==> config.mk <==
export PLATFORM = ihp-sg13g2
export DESIGN_NAME = uart_tx_mmio
export DESIGN_NICKNAME = d
export VERILOG_FILES = /design/src/rtl/uart_pkg.sv /design/src/rtl/sync_fifo.sv /design/src/rtl/uart_tx_mmio.sv
export SDC_FILE = /design/constraint.sdc
export NUM_CORES = 1
export LEC_CHECK = 0
export BUFFER_PORTS_ARGS = -buffer_cell sg13g2_buf_4
export CAP_MARGIN = 15
export CORE_MARGIN = 24
export CORE_UTILIZATION = 53
export DETAILED_ROUTE_END_ITERATION = 16
export PLACE_DENSITY = 0.79
export SETUP_SLACK_MARGIN = 0.05
export SLEW_MARGIN = 0
export SYNTH_ARGS = -nofsm -noshare
export SYNTH_HDL_FRONTEND = slang
export SYNTH_SLANG_ARGS = --single-unit
==> constraint.sdc <==
create_clock -name clk -period 1.66 [get_ports clk]
set_input_delay 0.332 -clock clk [delete_from_list [all_inputs] [get_ports clk]]
set_output_delay 0.332 -clock clk [all_outputs]
set_load 0.01 [all_outputs]
==> src/rtl/uart_pkg.sv <==
// rtl/uart_pkg.sv - shared register map, status bit positions and FSM encodings for uart_tx_mmio
package uart_pkg;

  // Register offsets, decoded from byte address bits [3:2]
  localparam logic [1:0] REG_TXDATA  = 2'd0;
  localparam logic [1:0] REG_STATUS  = 2'd1;
  localparam logic [1:0] REG_BAUDDIV = 2'd2;
  localparam logic [1:0] REG_RSVD    = 2'd3;

  // STATUS bit positions
  localparam int STAT_EMPTY    = 0;
  localparam int STAT_SHIFTING = 1;
  localparam int STAT_FULL     = 2;
  localparam int STAT_BUSY     = 3;
  localparam int STAT_OVF      = 4;

  // Transmit FSM state encodings
  localparam logic [1:0] ST_IDLE  = 2'd0;
  localparam logic [1:0] ST_START = 2'd1;
  localparam logic [1:0] ST_DATA  = 2'd2;
  localparam logic [1:0] ST_STOP  = 2'd3;

  // Smallest divisor the bit timer can honour
  localparam logic [15:0] MIN_DIV = 16'd2;

  // Divisor actually used for a frame: BAUDDIV clamped from below
  function automatic logic [15:0] eff_div(input logic [15:0] d);
    return (d < MIN_DIV) ? MIN_DIV : d;
  endfunction

endpackage

==> src/rtl/sync_fifo.sv <==
// rtl/sync_fifo.sv - synchronous show-ahead FIFO with occupancy count
module sync_fifo #(
  parameter int DEPTH = 8,
  parameter int WIDTH = 8
) (
  input  logic                     clk,
  input  logic                     reset,
  input  logic                     push,
  input  logic                     pop,
  input  logic [WIDTH-1:0]         din,
  output logic [WIDTH-1:0]         dout,
  output logic                     full,
  output logic                     empty,
  output logic [$clog2(DEPTH):0]   count
);

  localparam int AW = $clog2(DEPTH);
  localparam logic [AW:0] FULL_COUNT = (AW+1)'(DEPTH);

  logic [WIDTH-1:0] mem [DEPTH];
  logic [AW-1:0]    wr_ptr;
  logic [AW-1:0]    rd_ptr;
  logic             do_push;
  logic             do_pop;

  assign full    = (count == FULL_COUNT);
  assign empty   = (count == '0);
  assign do_pop  = pop && !empty;
  assign do_push = push && (!full || do_pop);
  assign dout    = mem[rd_ptr];

  // Storage array; contents are don't-care until written, so no reset
  always_ff @(posedge clk) begin
    if (do_push) begin
      mem[wr_ptr] <= din;
    end
  end

  // Pointers wrap naturally at DEPTH (power of two); count tracks occupancy
  always_ff @(posedge clk) begin
    if (reset) begin
      wr_ptr <= '0;
      rd_ptr <= '0;
      count  <= '0;
    end else begin
      if (do_push) begin
        wr_ptr <= wr_ptr + 1'b1;
      end
      if (do_pop) begin
        rd_ptr <= rd_ptr + 1'b1;
      end
      case ({do_push, do_pop})
        2'b10:   count <= count + 1'b1;
        2'b01:   count <= count - 1'b1;
        default: count <= count;
      endcase
    end
  end

endmodule

==> src/rtl/uart_tx_mmio.sv <==
// rtl/uart_tx_mmio.sv - memory-mapped 8N1 UART transmitter with TX FIFO
module uart_tx_mmio
  import uart_pkg::*;
#(
  parameter int DEFAULT_DIV = 434,
  parameter int FIFO_DEPTH  = 8
) (
  input  logic        clk,
  input  logic        reset,
  input  logic [31:0] uart_addr,
  input  logic [31:0] uart_write_data,
  input  logic        uart_wen,
  output logic [31:0] uart_read_data,
  output logic        uart_txd,
  output logic        tx_busy
);

  localparam int CW = $clog2(FIFO_DEPTH) + 1;

  logic [1:0]    reg_sel;
  logic          wr_txdata;
  logic          ovf_set;
  logic          ovf_clr;
  logic          ovf;
  logic [15:0]   bauddiv;

  logic          fifo_push;
  logic          fifo_pop;
  logic [7:0]    fifo_dout;
  logic          fifo_full;
  logic          fifo_empty;
  logic [CW-1:0] fifo_count;

  logic [1:0]    state;
  logic [7:0]    shreg;
  logic [2:0]    bit_idx;
  logic [15:0]   baud_cnt;
  logic [15:0]   div_q;
  logic          bit_done;
  logic          shifting;
  logic          line_next;

  // Address and data bits outside the decoded fields are intentionally ignored
  logic unused_bits;
  assign unused_bits = ^{uart_addr[31:4], uart_addr[1:0], uart_write_data[31:16]};

  assign reg_sel   = uart_addr[3:2];
  assign wr_txdata = uart_wen && (reg_sel == REG_TXDATA);

  // Pop only from registered state so a byte pushed this cycle waits one cycle
  assign fifo_pop  = (state == ST_IDLE) && (fifo_count != '0);
  assign fifo_push = wr_txdata && (!fifo_full || fifo_pop);
  assign ovf_set   = wr_txdata && fifo_full && !fifo_pop;
  assign ovf_clr   = uart_wen && (reg_sel == REG_STATUS) && uart_write_data[STAT_OVF];

  assign shifting  = (state != ST_IDLE);
  assign tx_busy   = shifting || !fifo_empty;
  assign bit_done  = (baud_cnt == div_q - 16'd1);

  sync_fifo #(
    .DEPTH (FIFO_DEPTH),
    .WIDTH (8)
  ) u_fifo (
    .clk   (clk),
    .reset (reset),
    .push  (fifo_push),
    .pop   (fifo_pop),
    .din   (uart_write_data[7:0]),
    .dout  (fifo_dout),
    .full  (fifo_full),
    .empty (fifo_empty),
    .count (fifo_count)
  );

  // Sticky overflow flag; a new overflow beats a simultaneous clear
  always_ff @(posedge clk) begin
    if (reset) begin
      ovf <= 1'b0;
    end else if (ovf_set) begin
      ovf <= 1'b1;
    end else if (ovf_clr) begin
      ovf <= 1'b0;
    end
  end

  // Baud divisor register; frames in flight keep their own latched copy
  always_ff @(posedge clk) begin
    if (reset) begin
      bauddiv <= 16'(DEFAULT_DIV);
    end else if (uart_wen && (reg_sel == REG_BAUDDIV)) begin
      bauddiv <= uart_write_data[15:0];
    end
  end

  // Frame sequencer: every state is held for exactly div_q clocks
  always_ff @(posedge clk) begin
    if (reset) begin
      state    <= ST_IDLE;
      shreg    <= '0;
      bit_idx  <= '0;
      baud_cnt <= '0;
      div_q    <= MIN_DIV;
    end else begin
      case (state)
        ST_IDLE: begin
          baud_cnt <= '0;
          if (fifo_pop) begin
            state <= ST_START;
            shreg <= fifo_dout;
            div_q <= eff_div(bauddiv);
          end
        end
        ST_START: begin
          if (bit_done) begin
            baud_cnt <= '0;
            bit_idx  <= '0;
            state    <= ST_DATA;
          end else begin
            baud_cnt <= baud_cnt + 16'd1;
          end
        end
        ST_DATA: begin
          if (bit_done) begin
            baud_cnt <= '0;
            shreg    <= {1'b0, shreg[7:1]};
            if (bit_idx == 3'd7) begin
              state <= ST_STOP;
            end else begin
              bit_idx <= bit_idx + 3'd1;
            end
          end else begin
            baud_cnt <= baud_cnt + 16'd1;
          end
        end
        default: begin
          if (bit_done) begin
            baud_cnt <= '0;
            state    <= ST_IDLE;
          end else begin
            baud_cnt <= baud_cnt + 16'd1;
          end
        end
      endcase
    end
  end

  // Line level implied by the current state, LSB first
  always_comb begin
    line_next = 1'b1;
    case (state)
      ST_START: line_next = 1'b0;
      ST_DATA:  line_next = shreg[0];
      default:  line_next = 1'b1;
    endcase
  end

  // Registered serial output, idle high and forced high by reset
  always_ff @(posedge clk) begin
    if (reset) begin
      uart_txd <= 1'b1;
    end else begin
      uart_txd <= line_next;
    end
  end

  // Combinational register read mux
  always_comb begin
    uart_read_data = '0;
    case (reg_sel)
      REG_STATUS: begin
        uart_read_data[STAT_EMPTY]    = fifo_empty;
        uart_read_data[STAT_SHIFTING] = shifting;
        uart_read_data[STAT_FULL]     = fifo_full;
        uart_read_data[STAT_BUSY]     = tx_busy;
        uart_read_data[STAT_OVF]      = ovf;
      end
      REG_BAUDDIV: uart_read_data = {16'b0, bauddiv};
      default:     uart_read_data = '0;
    endcase
  end

endmodule

==> ihp-sg13g2_excerpts/config.mk <==
# Some lines of ihp-sg13g2/config.mk
# The design's config.mk overrides what is set with ?=.
export DONT_USE_CELLS += \
sg13g2_lgcp_1 \
sg13g2_sighold \
sg13g2_slgcp_1 \
sg13g2_dfrbp_2
export CORE_MARGIN ?= 17.5
export PLACE_DENSITY ?= 0.65
export MIN_ROUTING_LAYER    ?= Metal2
export MAX_ROUTING_LAYER    ?= Metal5
==> ihp-sg13g2_excerpts/tech.lef <==
# Some lines of ihp-sg13g2/lef/sg13g2_tech.lef
LAYER Metal1
  TYPE ROUTING ;
  DIRECTION HORIZONTAL ;
  PITCH 0.42 ;
  WIDTH 0.16 ;
END Metal1
LAYER Metal2
  TYPE ROUTING ;
  DIRECTION VERTICAL ;
  PITCH 0.48 ;
  WIDTH 0.20 ;
END Metal2
LAYER Metal3
  TYPE ROUTING ;
  DIRECTION HORIZONTAL ;
  PITCH 0.42 ;
  WIDTH 0.20 ;
END Metal3
LAYER Metal4
  TYPE ROUTING ;
  DIRECTION VERTICAL ;
  PITCH 0.48 ;
  WIDTH 0.20 ;
END Metal4
LAYER Metal5
  TYPE ROUTING ;
  DIRECTION HORIZONTAL ;
  PITCH 0.42 ;
  WIDTH 0.20 ;
END Metal5
# Some lines of ihp-sg13g2/lef/sg13g2_stdcell.lef
SITE CoreSite
  CLASS CORE ;
  SIZE 0.48 BY 3.78 ;
END CoreSite
==> ihp-sg13g2_excerpts/setRC.tcl <==
# Some lines of ihp-sg13g2/setRC.tcl
# Resistance in kohm and capacitance in pF, per um of wire. Final timing uses extracted values instead.
set_layer_rc -layer Metal2 -resistance 2.53519E-03 -capacitance 1.69121E-04
set_layer_rc -layer Metal3 -resistance 1.54329E-03 -capacitance 1.82832E-04
set_layer_rc -layer Metal4 -resistance 6.31424E-04 -capacitance 1.66454E-04
set_layer_rc -layer Metal5 -resistance 6.84051E-04 -capacitance 8.57431E-05
set_wire_rc -signal -resistance 2.07259E-03 -capacitance 1.73072E-04
set_wire_rc -clock -resistance 2.48603E-03 -capacitance 1.44812E-04
==> ihp-sg13g2_excerpts/cells.lib <==
/* Excerpt of the cell library that the flow read, with its values unchanged. Cells: for some kinds
   of gate, the type with the most total area after synthesis (run 1). It also covers part of the
   worst setup path after synthesis (run 1). Some of that path's arcs have their delay table, with
   only the index points near the path's slews and loads. Where several tables fit an arc's edges,
   the slowest sets its delay; tables that set no delay on this path are left out. The other tables
   are samples, cut to their first index points. Other cells, attributes and tables are omitted. */
/* ihp-sg13g2/lib/sg13g2_stdcell_typ_1p20V_25C.lib */
library (sg13g2_stdcell_typ_1p20V_25C) {
  delay_model : table_lookup;
  capacitive_load_unit (1,pf);
  leakage_power_unit : "1pW";
  time_unit : "1ns";
  voltage_unit : "1V";
  nom_temperature : 25;
  nom_voltage : 1.2;
  operating_conditions (sg13g2_stdcell_typ_1p20V_25C) {
    process : 1;
    temperature : 25;
    voltage : 1.2;
  }
  lu_table_template (TIMING_DELAY_7x7ds1) {
    variable_1 : input_net_transition;
    variable_2 : total_output_net_capacitance;
  }
  power_lut_template (passive_POWER_7x1ds1) {
    variable_1 : input_transition_time;
  }
  cell (sg13g2_a22oi_1) {
    area : 10.8486;
    pin (Y) {
      direction : "output";
      function : "!((A1*A2)+(B1*B2))";
      timing () {
        related_pin : "A2";
        timing_sense : negative_unate;
        timing_type : combinational;
        when : "(A1 * B1)";
        cell_rise (TIMING_DELAY_7x7ds1) {
          index_1 ("0.0186, 0.0966");
          index_2 ("0.001, 0.0234");
          values ( \
            "0.0613914, 0.19217", \
            "0.0914372, 0.225951" \
          );
        }
      }
    }
    pin (A1) {
      direction : "input";
      capacitance : 0.00310361;
    }
    pin (A2) {
      direction : "input";
      capacitance : 0.00309569;
    }
    pin (B1) {
      direction : "input";
      capacitance : 0.00303787;
    }
    pin (B2) {
      direction : "input";
      capacitance : 0.00301539;
    }
  }
  cell (sg13g2_and4_1) {
    area : 14.5152;
    pin (X) {
      direction : "output";
      function : "(A*B*C*D)";
      timing () {
        related_pin : "A";
        timing_sense : positive_unate;
        timing_type : combinational;
        cell_rise (TIMING_DELAY_7x7ds1) {
          index_1 ("0.0966, 0.174");
          index_2 ("0.001, 0.0234, 0.039");
          values ( \
            "0.14386, 0.227413, 0.2729", \
            "0.168425, 0.252895, 0.298685" \
          );
        }
      }
    }
    pin (A) {
      direction : "input";
      capacitance : 0.00236977;
    }
    pin (B) {
      direction : "input";
      capacitance : 0.00249579;
    }
    pin (C) {
      direction : "input";
      capacitance : 0.00249119;
    }
    pin (D) {
      direction : "input";
      capacitance : 0.00249915;
    }
  }
  cell (sg13g2_buf_1) {
    area : 7.2576;
    cell_leakage_power : 110.317;
    pin (X) {
      direction : "output";
      function : "A";
    }
    pin (A) {
      direction : "input";
      capacitance : 0.00226339;
    }
  }
  cell (sg13g2_buf_16) {
    area : 45.36;
    pin (X) {
      direction : "output";
      function : "A";
      timing () {
        related_pin : "A";
        timing_sense : positive_unate;
        timing_type : combinational;
        cell_rise (TIMING_DELAY_7x7ds1) {
          index_1 ("0.0186, 0.0966");
          index_2 ("0.001, 0.3744");
          values ( \
            "0.0559696, 0.129942", \
            "0.09361, 0.168776" \
          );
        }
      }
    }
    pin (A) {
      direction : "input";
      capacitance : 0.0170499;
    }
  }
  cell (sg13g2_dfrbpq_1) {
    area : 48.9888;
    cell_leakage_power : 510.516;
    pin (Q) {
      direction : "output";
      function : "IQ";
      timing () {
        related_pin : "CLK";
        timing_sense : non_unate;
        timing_type : rising_edge;
        cell_fall (TIMING_DELAY_7x7ds1) {
          index_1 ("0.0186, 0.0966");
          index_2 ("0.001, 0.0234");
          values ( \
            "0.154285, 0.209118", \
            "0.191894, 0.246853" \
          );
        }
      }
    }
    pin (CLK) {
      direction : "input";
      capacitance : 0.00276968;
      internal_power () {
        rise_power (passive_POWER_7x1ds1) {
          index_1 ("0.0186, 0.0966, 0.174");
          values ( \
            "0.0110468, 0.0106605, 0.0106869" \
          );
        }
      }
    }
    pin (D) {
      direction : "input";
      capacitance : 0.00141962;
    }
    pin (RESET_B) {
      direction : "input";
      capacitance : 0.00508666;
    }
    ff (IQ,IQN) {
      clear : "RESET_B'";
      clocked_on : "CLK";
      next_state : "D";
    }
  }
  cell (sg13g2_mux2_1) {
    area : 18.144;
    cell_leakage_power : 246.339;
    pin (X) {
      direction : "output";
      function : "(!S*A0)+(S*A1)";
    }
    pin (A0) {
      direction : "input";
      capacitance : 0.00278055;
    }
    pin (A1) {
      direction : "input";
      capacitance : 0.00288461;
    }
    pin (S) {
      direction : "input";
      capacitance : 0.00505031;
    }
  }
  cell (sg13g2_mux2_2) {
    area : 19.9584;
    pin (X) {
      direction : "output";
      function : "(!S*A0)+(S*A1)";
      timing () {
        related_pin : "S";
        timing_sense : negative_unate;
        timing_type : combinational;
        when : "(A0 * !A1)";
        cell_fall (TIMING_DELAY_7x7ds1) {
          index_1 ("0.0186, 0.0966");
          index_2 ("0.001, 0.0468");
          values ( \
            "0.15996, 0.238554", \
            "0.193317, 0.272163" \
          );
        }
      }
    }
    pin (A0) {
      direction : "input";
      capacitance : 0.00277208;
    }
    pin (A1) {
      direction : "input";
      capacitance : 0.00287527;
    }
    pin (S) {
      direction : "input";
      capacitance : 0.00504218;
    }
  }
  cell (sg13g2_nand2_1) {
    area : 7.2576;
    cell_leakage_power : 81.2456;
    pin (Y) {
      direction : "output";
      function : "!(A*B)";
    }
    pin (A) {
      direction : "input";
      capacitance : 0.00288593;
    }
    pin (B) {
      direction : "input";
      capacitance : 0.00297812;
    }
  }
  cell (sg13g2_nor4_2) {
    area : 21.7728;
    pin (Y) {
      direction : "output";
      function : "!(A+B+C+D)";
      timing () {
        related_pin : "A";
        timing_sense : negative_unate;
        timing_type : combinational;
        cell_rise (TIMING_DELAY_7x7ds1) {
          index_1 ("0.0186, 0.0966");
          index_2 ("0.001, 0.0468");
          values ( \
            "0.111204, 0.386114", \
            "0.13666, 0.41212" \
          );
        }
      }
    }
    pin (A) {
      direction : "input";
      capacitance : 0.00575888;
    }
    pin (B) {
      direction : "input";
      capacitance : 0.00571716;
    }
    pin (C) {
      direction : "input";
      capacitance : 0.00567206;
    }
    pin (D) {
      direction : "input";
      capacitance : 0.00553397;
    }
  }
  cell (sg13g2_or3_1) {
    area : 12.7008;
    pin (X) {
      direction : "output";
      function : "(A+B+C)";
      timing () {
        related_pin : "C";
        timing_sense : positive_unate;
        timing_type : combinational;
        cell_rise (TIMING_DELAY_7x7ds1) {
          index_1 ("0.0186, 0.0966, 0.174");
          index_2 ("0.001, 0.0234");
          values ( \
            "0.0563994, 0.122522", \
            "0.0926472, 0.159668", \
            "0.11542, 0.183625" \
          );
        }
      }
    }
    pin (A) {
      direction : "input";
      capacitance : 0.00259423;
    }
    pin (B) {
      direction : "input";
      capacitance : 0.00252763;
    }
    pin (C) {
      direction : "input";
      capacitance : 0.00240308;
    }
  }
}
* Use of the excerpt's cells after synthesis (run 1)
Instances and area:
- dfrbpq_1 | count 140, total area 6858.4 sq um
- mux2_1 | count 64, total area 1161.2 sq um
- nand2_1 | count 103, total area 747.5 sq um
- buf_1 | count 66, total area 479.0 sq um
- buf_16 | count 2, total area 90.7 sq um
- and4_1 | count 6, total area 87.1 sq um
- a22oi_1 | count 8, total area 86.8 sq um
- or3_1 | count 4, total area 50.8 sq um
- mux2_2 | count 2, total area 39.9 sq um
- nor4_2 | count 1, total area 21.8 sq um
- other types (26) | count 346, total area 3895.5 sq um
- total | count 742, total area 13518.8 sq um

* Slew, load and delay along the worst setup path after synthesis (run 1)
Ideal clock, no wire load.
Start of the path: path type reg2reg, clock arrival at the launching flip-flop 0.0000 ns
Arc by arc:
- dfrbpq_1 | timing arc CLK->Q, edges rise->fall, input transition 0.0000 ns, load capacitance 0.0168 pF, arc delay 0.1839 ns, output arrival 0.1839 ns
- buf_16 | timing arc A->X, edges fall->fall, input transition 0.0597 ns, load capacitance 0.0267 pF, arc delay 0.0872 ns, output arrival 0.2711 ns
- nor4_2 | timing arc A->Y, edges fall->rise, input transition 0.0224 ns, load capacitance 0.0231 pF, arc delay 0.2451 ns, output arrival 0.5162 ns
- and4_1 | timing arc C->X, edges rise->rise, input transition 0.2527 ns, load capacitance 0.0102 pF, arc delay 0.2381 ns, output arrival 0.7544 ns
- mux2_2 | timing arc S->X, edges rise->fall, input transition 0.0691 ns, load capacitance 0.0060 pF, arc delay 0.1902 ns, output arrival 0.9445 ns
- a22oi_1 | timing arc A2->Y, edges fall->rise, input transition 0.0416 ns, load capacitance 0.0115 pF, arc delay 0.1322 ns, output arrival 1.0767 ns
- and4_1 | timing arc A->X, edges rise->rise, input transition 0.1383 ns, load capacitance 0.0087 pF, arc delay 0.1860 ns, output arrival 1.2627 ns
- buf_8 | timing arc A->X, edges rise->rise, input transition 0.0623 ns, load capacitance 0.0164 pF, arc delay 0.0831 ns, output arrival 1.3458 ns
- or3_1 | timing arc C->X, edges rise->rise, input transition 0.0238 ns, load capacitance 0.0087 pF, arc delay 0.0816 ns, output arrival 1.4274 ns
- buf_8 | timing arc A->X, edges rise->rise, input transition 0.0480 ns, load capacitance 0.0354 pF, arc delay 0.0836 ns, output arrival 1.5110 ns
- buf_16 | timing arc A->X, edges rise->rise, input transition 0.0322 ns, load capacitance 0.0576 pF, arc delay 0.0738 ns, output arrival 1.5848 ns
- nor2_2 | timing arc A->Y, edges rise->fall, input transition 0.0288 ns, load capacitance 0.0014 pF, arc delay 0.0275 ns, output arrival 1.6123 ns
At the end point: arrival time 1.6123 ns, required time 1.5412 ns, setup slack -0.0711 ns

==> results of run 1 <==
-- per-layer routing --
layer   up-vias  share of wire
Metal2     2621           0.56
Metal3      200           0.40
Metal4        4          0.043
Metal1     3033              -
Metal5        -         0.0011
-- per-stage QoR --
stage	total power, mW	setup TNS [ns]	setup WS (ns)	cell area, µm²	hold WS, ns
after floorplan	6.826	-0.4626	-0.04399	14650	0.2622
after global placement	7.337	-0.004530	-0.004530	15260	0.2727
after detailed placement	7.389	-0.3091	-0.04766	15260	0.2794
after CTS	11.56	-0.3295	-0.06264	16940	0.1136
after global routing	12.05	-3.166	-0.2002	17050	0.1042
final	11.61	-0.4765	-0.07415	17050	0.1366
-- synth_stat cells, types with 15 or more instances --
library cell,n
nand2b_1,18
and2_1,18
nor2_1,41
mux4_1,16
nand2_1,103
mux2_1,64
inv_1,18
xnor2_1,24
nand3_1,31
dfrbpq_1,140
xor2_1,15
buf_1,66
a21oi_1,50
o21ai_1,24
-- repair_timing --
action	CTS	global route
pin swaps	11	13
setup buffers	8	6
gates resized for setup	10	15
setup endpoints to repair	29	31
-- power by group through the flow --
stage | clock [mW] | combinational (mW) | sequential (mW)
finish | 4.09 | 2.19 | 5.33
CTS | 4.13 | 2.10 | 5.33
global placement | 0 | 1.99 | 5.34
detailed placement | 0 | 2.03 | 5.36
global route | 4.30 | 2.39 | 5.36
floorplan | 0 | 1.61 | 5.22
-- critical path: cells and delay by family (launching register included) --
| family | cells | cell delay (ns) |
|---|---|---|
| AND/OR/NAND/NOR | 4 | 0.55 |
| buffers and inverters | 4 | 0.39 |
| AO/OA/AOI/OAI | 2 | 0.27 |
| multiplexers | 1 | 0.21 |
| flip-flops | 1 | 0.19 |
-- worst paths after layout --
| check | endpoint | slack (ns) | depth (start not counted) |
|---|---|---|---|
| worst max-delay path | shreg[7] | -0.07 | 11 |
| worst min-delay path | bauddiv[9] | 0.14 | 3 |
| worst min register to register | u_fifo.mem[0][4] | 0.29 | 2 |
| worst max register to register | shreg[7] | -0.07 | 11 |
-- flip-flops by register name, summed over array words and instances, names as in the netlist, named ones only --
name and count:
u_fifo.count 4, ovf 1, u_fifo.rd_ptr 3, state 2, div_q 16, baud_cnt 16, bauddiv 16, uart_txd 1
shreg 8, u_fifo.mem 64, u_fifo.wr_ptr 3, bit_idx 3
-- cell type report --
class	count	area share
Inverter	18	0.005745
Multi-Input combinational cell	501	0.3448
Clock inverter	12	0.003830
Sequential cell	140	0.4025
Timing Repair Buffer	143	0.08852
Tie cell	156	0.06639
Clock buffer	49	0.08820
-- logic make-up after synthesis --
kind of cell              count (synthesis)  share of synthesized area
xor gates and xnor gates                 39                    0.04187
AOI/OAI and AO/OA                        92                    0.06574
muxes                                    82                     0.1339
buffers and inverters                    99                    0.06281
DFF                                     140                     0.5073
and+or+nand+nor                         288                     0.1872
other                                     2                   0.001074
==> reports/results.ini, run 1 <==
[status]
status=finished with violations
violations=fanout limit, setup timing

[worst_setup_path]
end_kind=flop
slowest_delay_ns=0.21
critPathArrivalTime_ns=1.97
required_ns=1.90
crit_path_top_delay_cell=mux2_2
r2r-start=div_q[10]
worst-path-max-fanout=8
cp-start-kind=flop
cp_cell_sequence=nor4_2 > buf_2 > and4_1 > mux2_2 > a221oi_1 > nand4_1 > buf_4 > buf_8 > buf_1 > nand3_1 > a21oi_1
crit_start=div_q[10]
worst-setup-path-type=reg2reg

[sta]
post-route-period-util=1.045
finalHoldViolCount=0
fin_crit_ns=1.734
fmax_mhz=576.7
setup_ws_ns=-0.07415
max_slew_margin=0.8496
finalMaxSlewViolations=0
clock_skew_ns=0.005388
worst_pin_slew_ns=0.3771
rsz0062_at_grt=yes
drv_fanout=1
setup-violations-final=12

[floorplan]
die_width_um=207.7
num_rows=41
taps=0
io_pins=101
core_area_um2=24700
dieArea_um2=43140
start_util=0.5474
die_h_um=207.7

[routing]
avgViaCountPerCell=5.749
vias=5858
dr_wl_metal3_um=10000
drt-total-wl_um=25270
wl_metal2_um=14150
ant_nets=0
wl_per_cell_um=24.80
drc_errors=0
route.metal4.wl_um=1089
drt_pass1_iterations=5
drtIter0Drc=385

[logic_synthesis]
yosysTopAreaCell=dfrbpq_1
ys.flop_type=dfrbpq_1
ys_types=36
synth_top_area_share=0.5073
ys_seq_area_frac=0.5073
ys_ff_latch=140
netlist_instances=742
synth_area_leaders=dfrbpq_1 51%, mux2_1 8.6%, nand2_1 5.5%
synth_area_per_cell_um2=18.22
yosys_warnings=1
synth_area_um2=13520

[pwr]
swShare=0.2199
power.switching_mw=2.554
seqPwrFrac=0.459
internal_power_mw=9.058
ir_worst_vdd_uv=10220
p_leak_nw=599.6
power.density_nw_per_um2=680.9
pwr-share-comb=0.188
clkPwrFrac=0.353

[cells_and_area]
fin_nets=1076
drive_gt1_frac=0.1413
multi_input_area_um2=5880
final_cell_mix=140 x tiehi, 137 x dfrbpq_1, 103 x nand2_1, 79 x buf_1, 64 x mux2_1
nFillCells=1102
regArea_um2=6864
mostFrequentLayoutCell=tiehi
diodes=0
instances_no_fill=1019
areaGrowthSynthToFinish_pct=26.14
post-route-util=0.6905

[grt]
grt_max_degree=17
grt_pass1_vias=5973
grt_pass1_wl_um=39400
grtUsagemetal3=0.1137
grt_usage=0.07910
busiest_layer=Metal2
grt_overflow=0
gr-usage-metal4=0.0009274
grt_antenna_before_repair=0
metal2_usage=0.2129

[clock_network]
cts_buffers=49
cts_sinks=140
root_buffer=buf_8
cts_tree=done
path_clk_slew_ns=0.03
clk_path_buf_depth=3
htree_levels=5
clkLatencyLatePin_ns=0.37
hold_buffers=0

[worst_hold_path]
min_path_type=in2reg
hp-start=uart_write_data[9]

[placed_design]
portBuffers=38
place_congestion=0.4707
place_inst=946
dp_hpwl_um=18450

[run]
drv_cap=0

Power figures use the tool's default switching activity.
==> run 2: changes to the inputs <==
Settings changed: SYNTH_HIERARCHICAL set to 1.
==> run 2 against run 1 <==
Compared with the run above:
- the run ends with fanout limit unresolved
- global-route usage shrank 0.22 points
- clock power is essentially flat
- hold slack lost 0.022 ns
- sequential share of layout area shrank 0.69 points
- critical path type unchanged
==> reports/results.ini, run 2 <==
[status]
status=finished with violations
violations=fanout limit

[placed_design]
preCtsSetupSlack_ns=-0.02375
place_congestion=0.4843
dp_hpwl_um=18090
portBuffers=38

[sta]
setup_ws_ns=0.0006113
worst_pin_slew_ns=0.3393
post-route-period-util=0.9996
drv_fanout=1
setup-violations-final=0
finalHoldViolCount=0
rsz0062_at_grt=yes
clock_skew_ns=0.009548
fin_setup_tns_ns=0
fmax_mhz=602.6
max_slew_margin=0.8647
fin_crit_ns=1.659
finalMaxSlewViolations=0

[worst_setup_path]
crit_start=div_q[2]
cp_cell_sequence=buf_1 > or4_1 > nor4_2 > a221oi_1 > a221oi_1 > nand4_1 > o21ai_1 > buf_4 > buf_1 > nor2_2
worst-path-max-fanout=5
crit_path_top_delay_cell=or4_1
worst-setup-path-type=reg2reg
end_kind=flop
required_ns=1.91
slowest_delay_ns=0.24
path_buf_inv=3
r2r-start=div_q[2]
cp-start-kind=flop
critical-path-top-delay-family=simple AND/OR/NAND/NOR gates
critPathArrivalTime_ns=1.91

[clock_network]
clkLatencyLatePin_ns=0.37
cts_buffers=49
htree_levels=5
clk_path_buf_depth=3
root_buffer=buf_8
cts_sinks=140
cts_tree=done
path_clk_slew_ns=0.02

[cells_and_area]
post-route-util=0.7008
top_register=u_fifo/mem
mostFrequentLayoutCell=tiehi
largest_reg_flops=64
areaGrowthSynthToFinish_pct=27.83
diodes=0
final_cell_mix=140 x tiehi, 135 x dfrbpq_1, 91 x nand2_1, 86 x mux2_1, 73 x buf_1
fin_nets=1069
drive_gt1_frac=0.1629

[floorplan]
io_pins=101
dieArea_um2=43300
die_width_um=208.1
die_h_um=208.1
core_area_um2=24770
start_util=0.5482
num_rows=41
taps=0

[routing]
avgViaCountPerCell=5.645
vias=5718
dr_wl_metal3_um=9655
ant_nets=0
wl_metal2_um=14160
drt-total-wl_um=24510
wl_per_cell_um=24.20
drtIter0Drc=277
drt_pass1_iterations=4
route.metal4.wl_um=691
drc_errors=0

[logic_synthesis]
netlist_instances=720
ys_seq_area_frac=0.5050
ys_types=38
netlist_top_cells_count=140 x dfrbpq_1, 91 x nand2_1, 86 x mux2_1
ys_ff_latch=140
yosys_warnings=4
synth_area_um2=13580
yosys.cell_count.top_type=dfrbpq_1
ys.flop_type=dfrbpq_1
synth_top_area_share=0.5050
synth_area_leaders=dfrbpq_1 51%, mux2_1 11%, nand2_1 4.9%
synth_area_per_cell_um2=18.86
yosysTopAreaCell=dfrbpq_1

[pwr]
power.density_nw_per_um2=544.2
ir_worst_vdd_uv=8372
p_leak_nw=578.0

[grt]
grt_antenna_before_repair=0
grt_max_degree=17
grt_overflow=0
grt_usage=0.07694
grt_pass1_vias=5841
grt_pass1_wl_um=38460

[worst_hold_path]
min_path_type=in2reg
hp-start=reset

[run]
drv_cap=0

-- run 2: cell count changes in the layout (fill, tap and decap cells not counted), moves of 6 or more --
cell	previous run	this run
nand2_1	103	91
nand3b_1	6	12
xnor2_1	24	14
nand3_1	31	12
buf_4	40	49
a221oi_1	2	8
nor2b_1	9	18
mux2_1	64	86
o21ai_1	24	17
buf_1	79	73
nor2_1	39	21
nor4_2	4	11
-- run 2: path summary, 6_finish.rpt --
path              cells past startpoint  slack (ns)               end
setup / recovery                     10      0.0006       baud_cnt[3]
hold / removal                        2        0.11       bauddiv[15]
setup reg to reg                     10      0.0006       baud_cnt[3]
hold reg to reg                       1        0.32  u_fifo/mem[7][7]
-- run 2: layout make-up --
class,count,area [µm²]
inverters,20,114.3
tie cells,156,1132
clock buffers,50,1511
fillers,1119,7412
clock inverters,12,65.32
flip-flops and latches,140,6868
repair buffers,143,1520
multi-input cells,492,6149
-- run 2: kinds of logic (layout without fill, tap and decap cells) --
| logic type | after synthesis | after routing | share of synthesized area |
|---|---|---|---|
| flip-flops | 140 | 140 | 0.5050 |
| AO/OA/AOI/OAI | 81 | 81 | 0.05997 |
| AND/OR/NAND/NOR | 277 | 277 | 0.1877 |
| buffers and inverters | 85 | 225 | 0.05170 |
| multiplexers | 102 | 102 | 0.1598 |
| XOR/XNOR | 32 | 32 | 0.03420 |
| other | 3 | 156 | 0.001603 |
-- run 2: worst register-to-register path, stage by stage, from the launching register on --
cell and delay [ns]:
dfrbpq_2 0.18, buf_1 0.07, or4_1 0.24, nor4_2 0.11, a221oi_1 0.09, a221oi_1 0.21
nand4_1 0.19, o21ai_1 0.17, buf_4 0.16, buf_1 0.09, nor2_2 0.03
-- run 2: layer usage --
layer / share of wire / up-vias / global-route usage
Metal1: - / 3041 / -
Metal2: 0.58 / 2558 / 0.2043
Metal3: 0.39 / 119 / 0.1135
Metal4: 0.028 / 0 / 0
Metal5: 0 / - / 0
-- run 2: power by group --
group	switching (mW)	internal, mW	total [mW]
combinational	0.272	0.270	0.542
sequential	0.0628	4.73	4.80
clock	1.23	2.88	4.11
-- run 2: repair_timing --
action / CTS / global route
pin swaps: 13 / 26
endpoints found under the setup margin: 54 / 83
hold buffers: 0 / 0
setup buffers: 9 / 6
resized for setup: 8 / 36
-- run 2: metrics by stage --
stage          power [mW]  hold WS (ns)  area (µm²)  cells
2_1_floorplan       5.173        0.2846       14730    873
3_3_place_gp        5.325        0.3075       15470    936
3_5_place_dp        5.337        0.3098       15470    936
4_1_cts             9.460       0.09972       17160   1007
5_1_grt             9.713       0.09583       17360   1013
6_report            9.448        0.1148       17360   1013
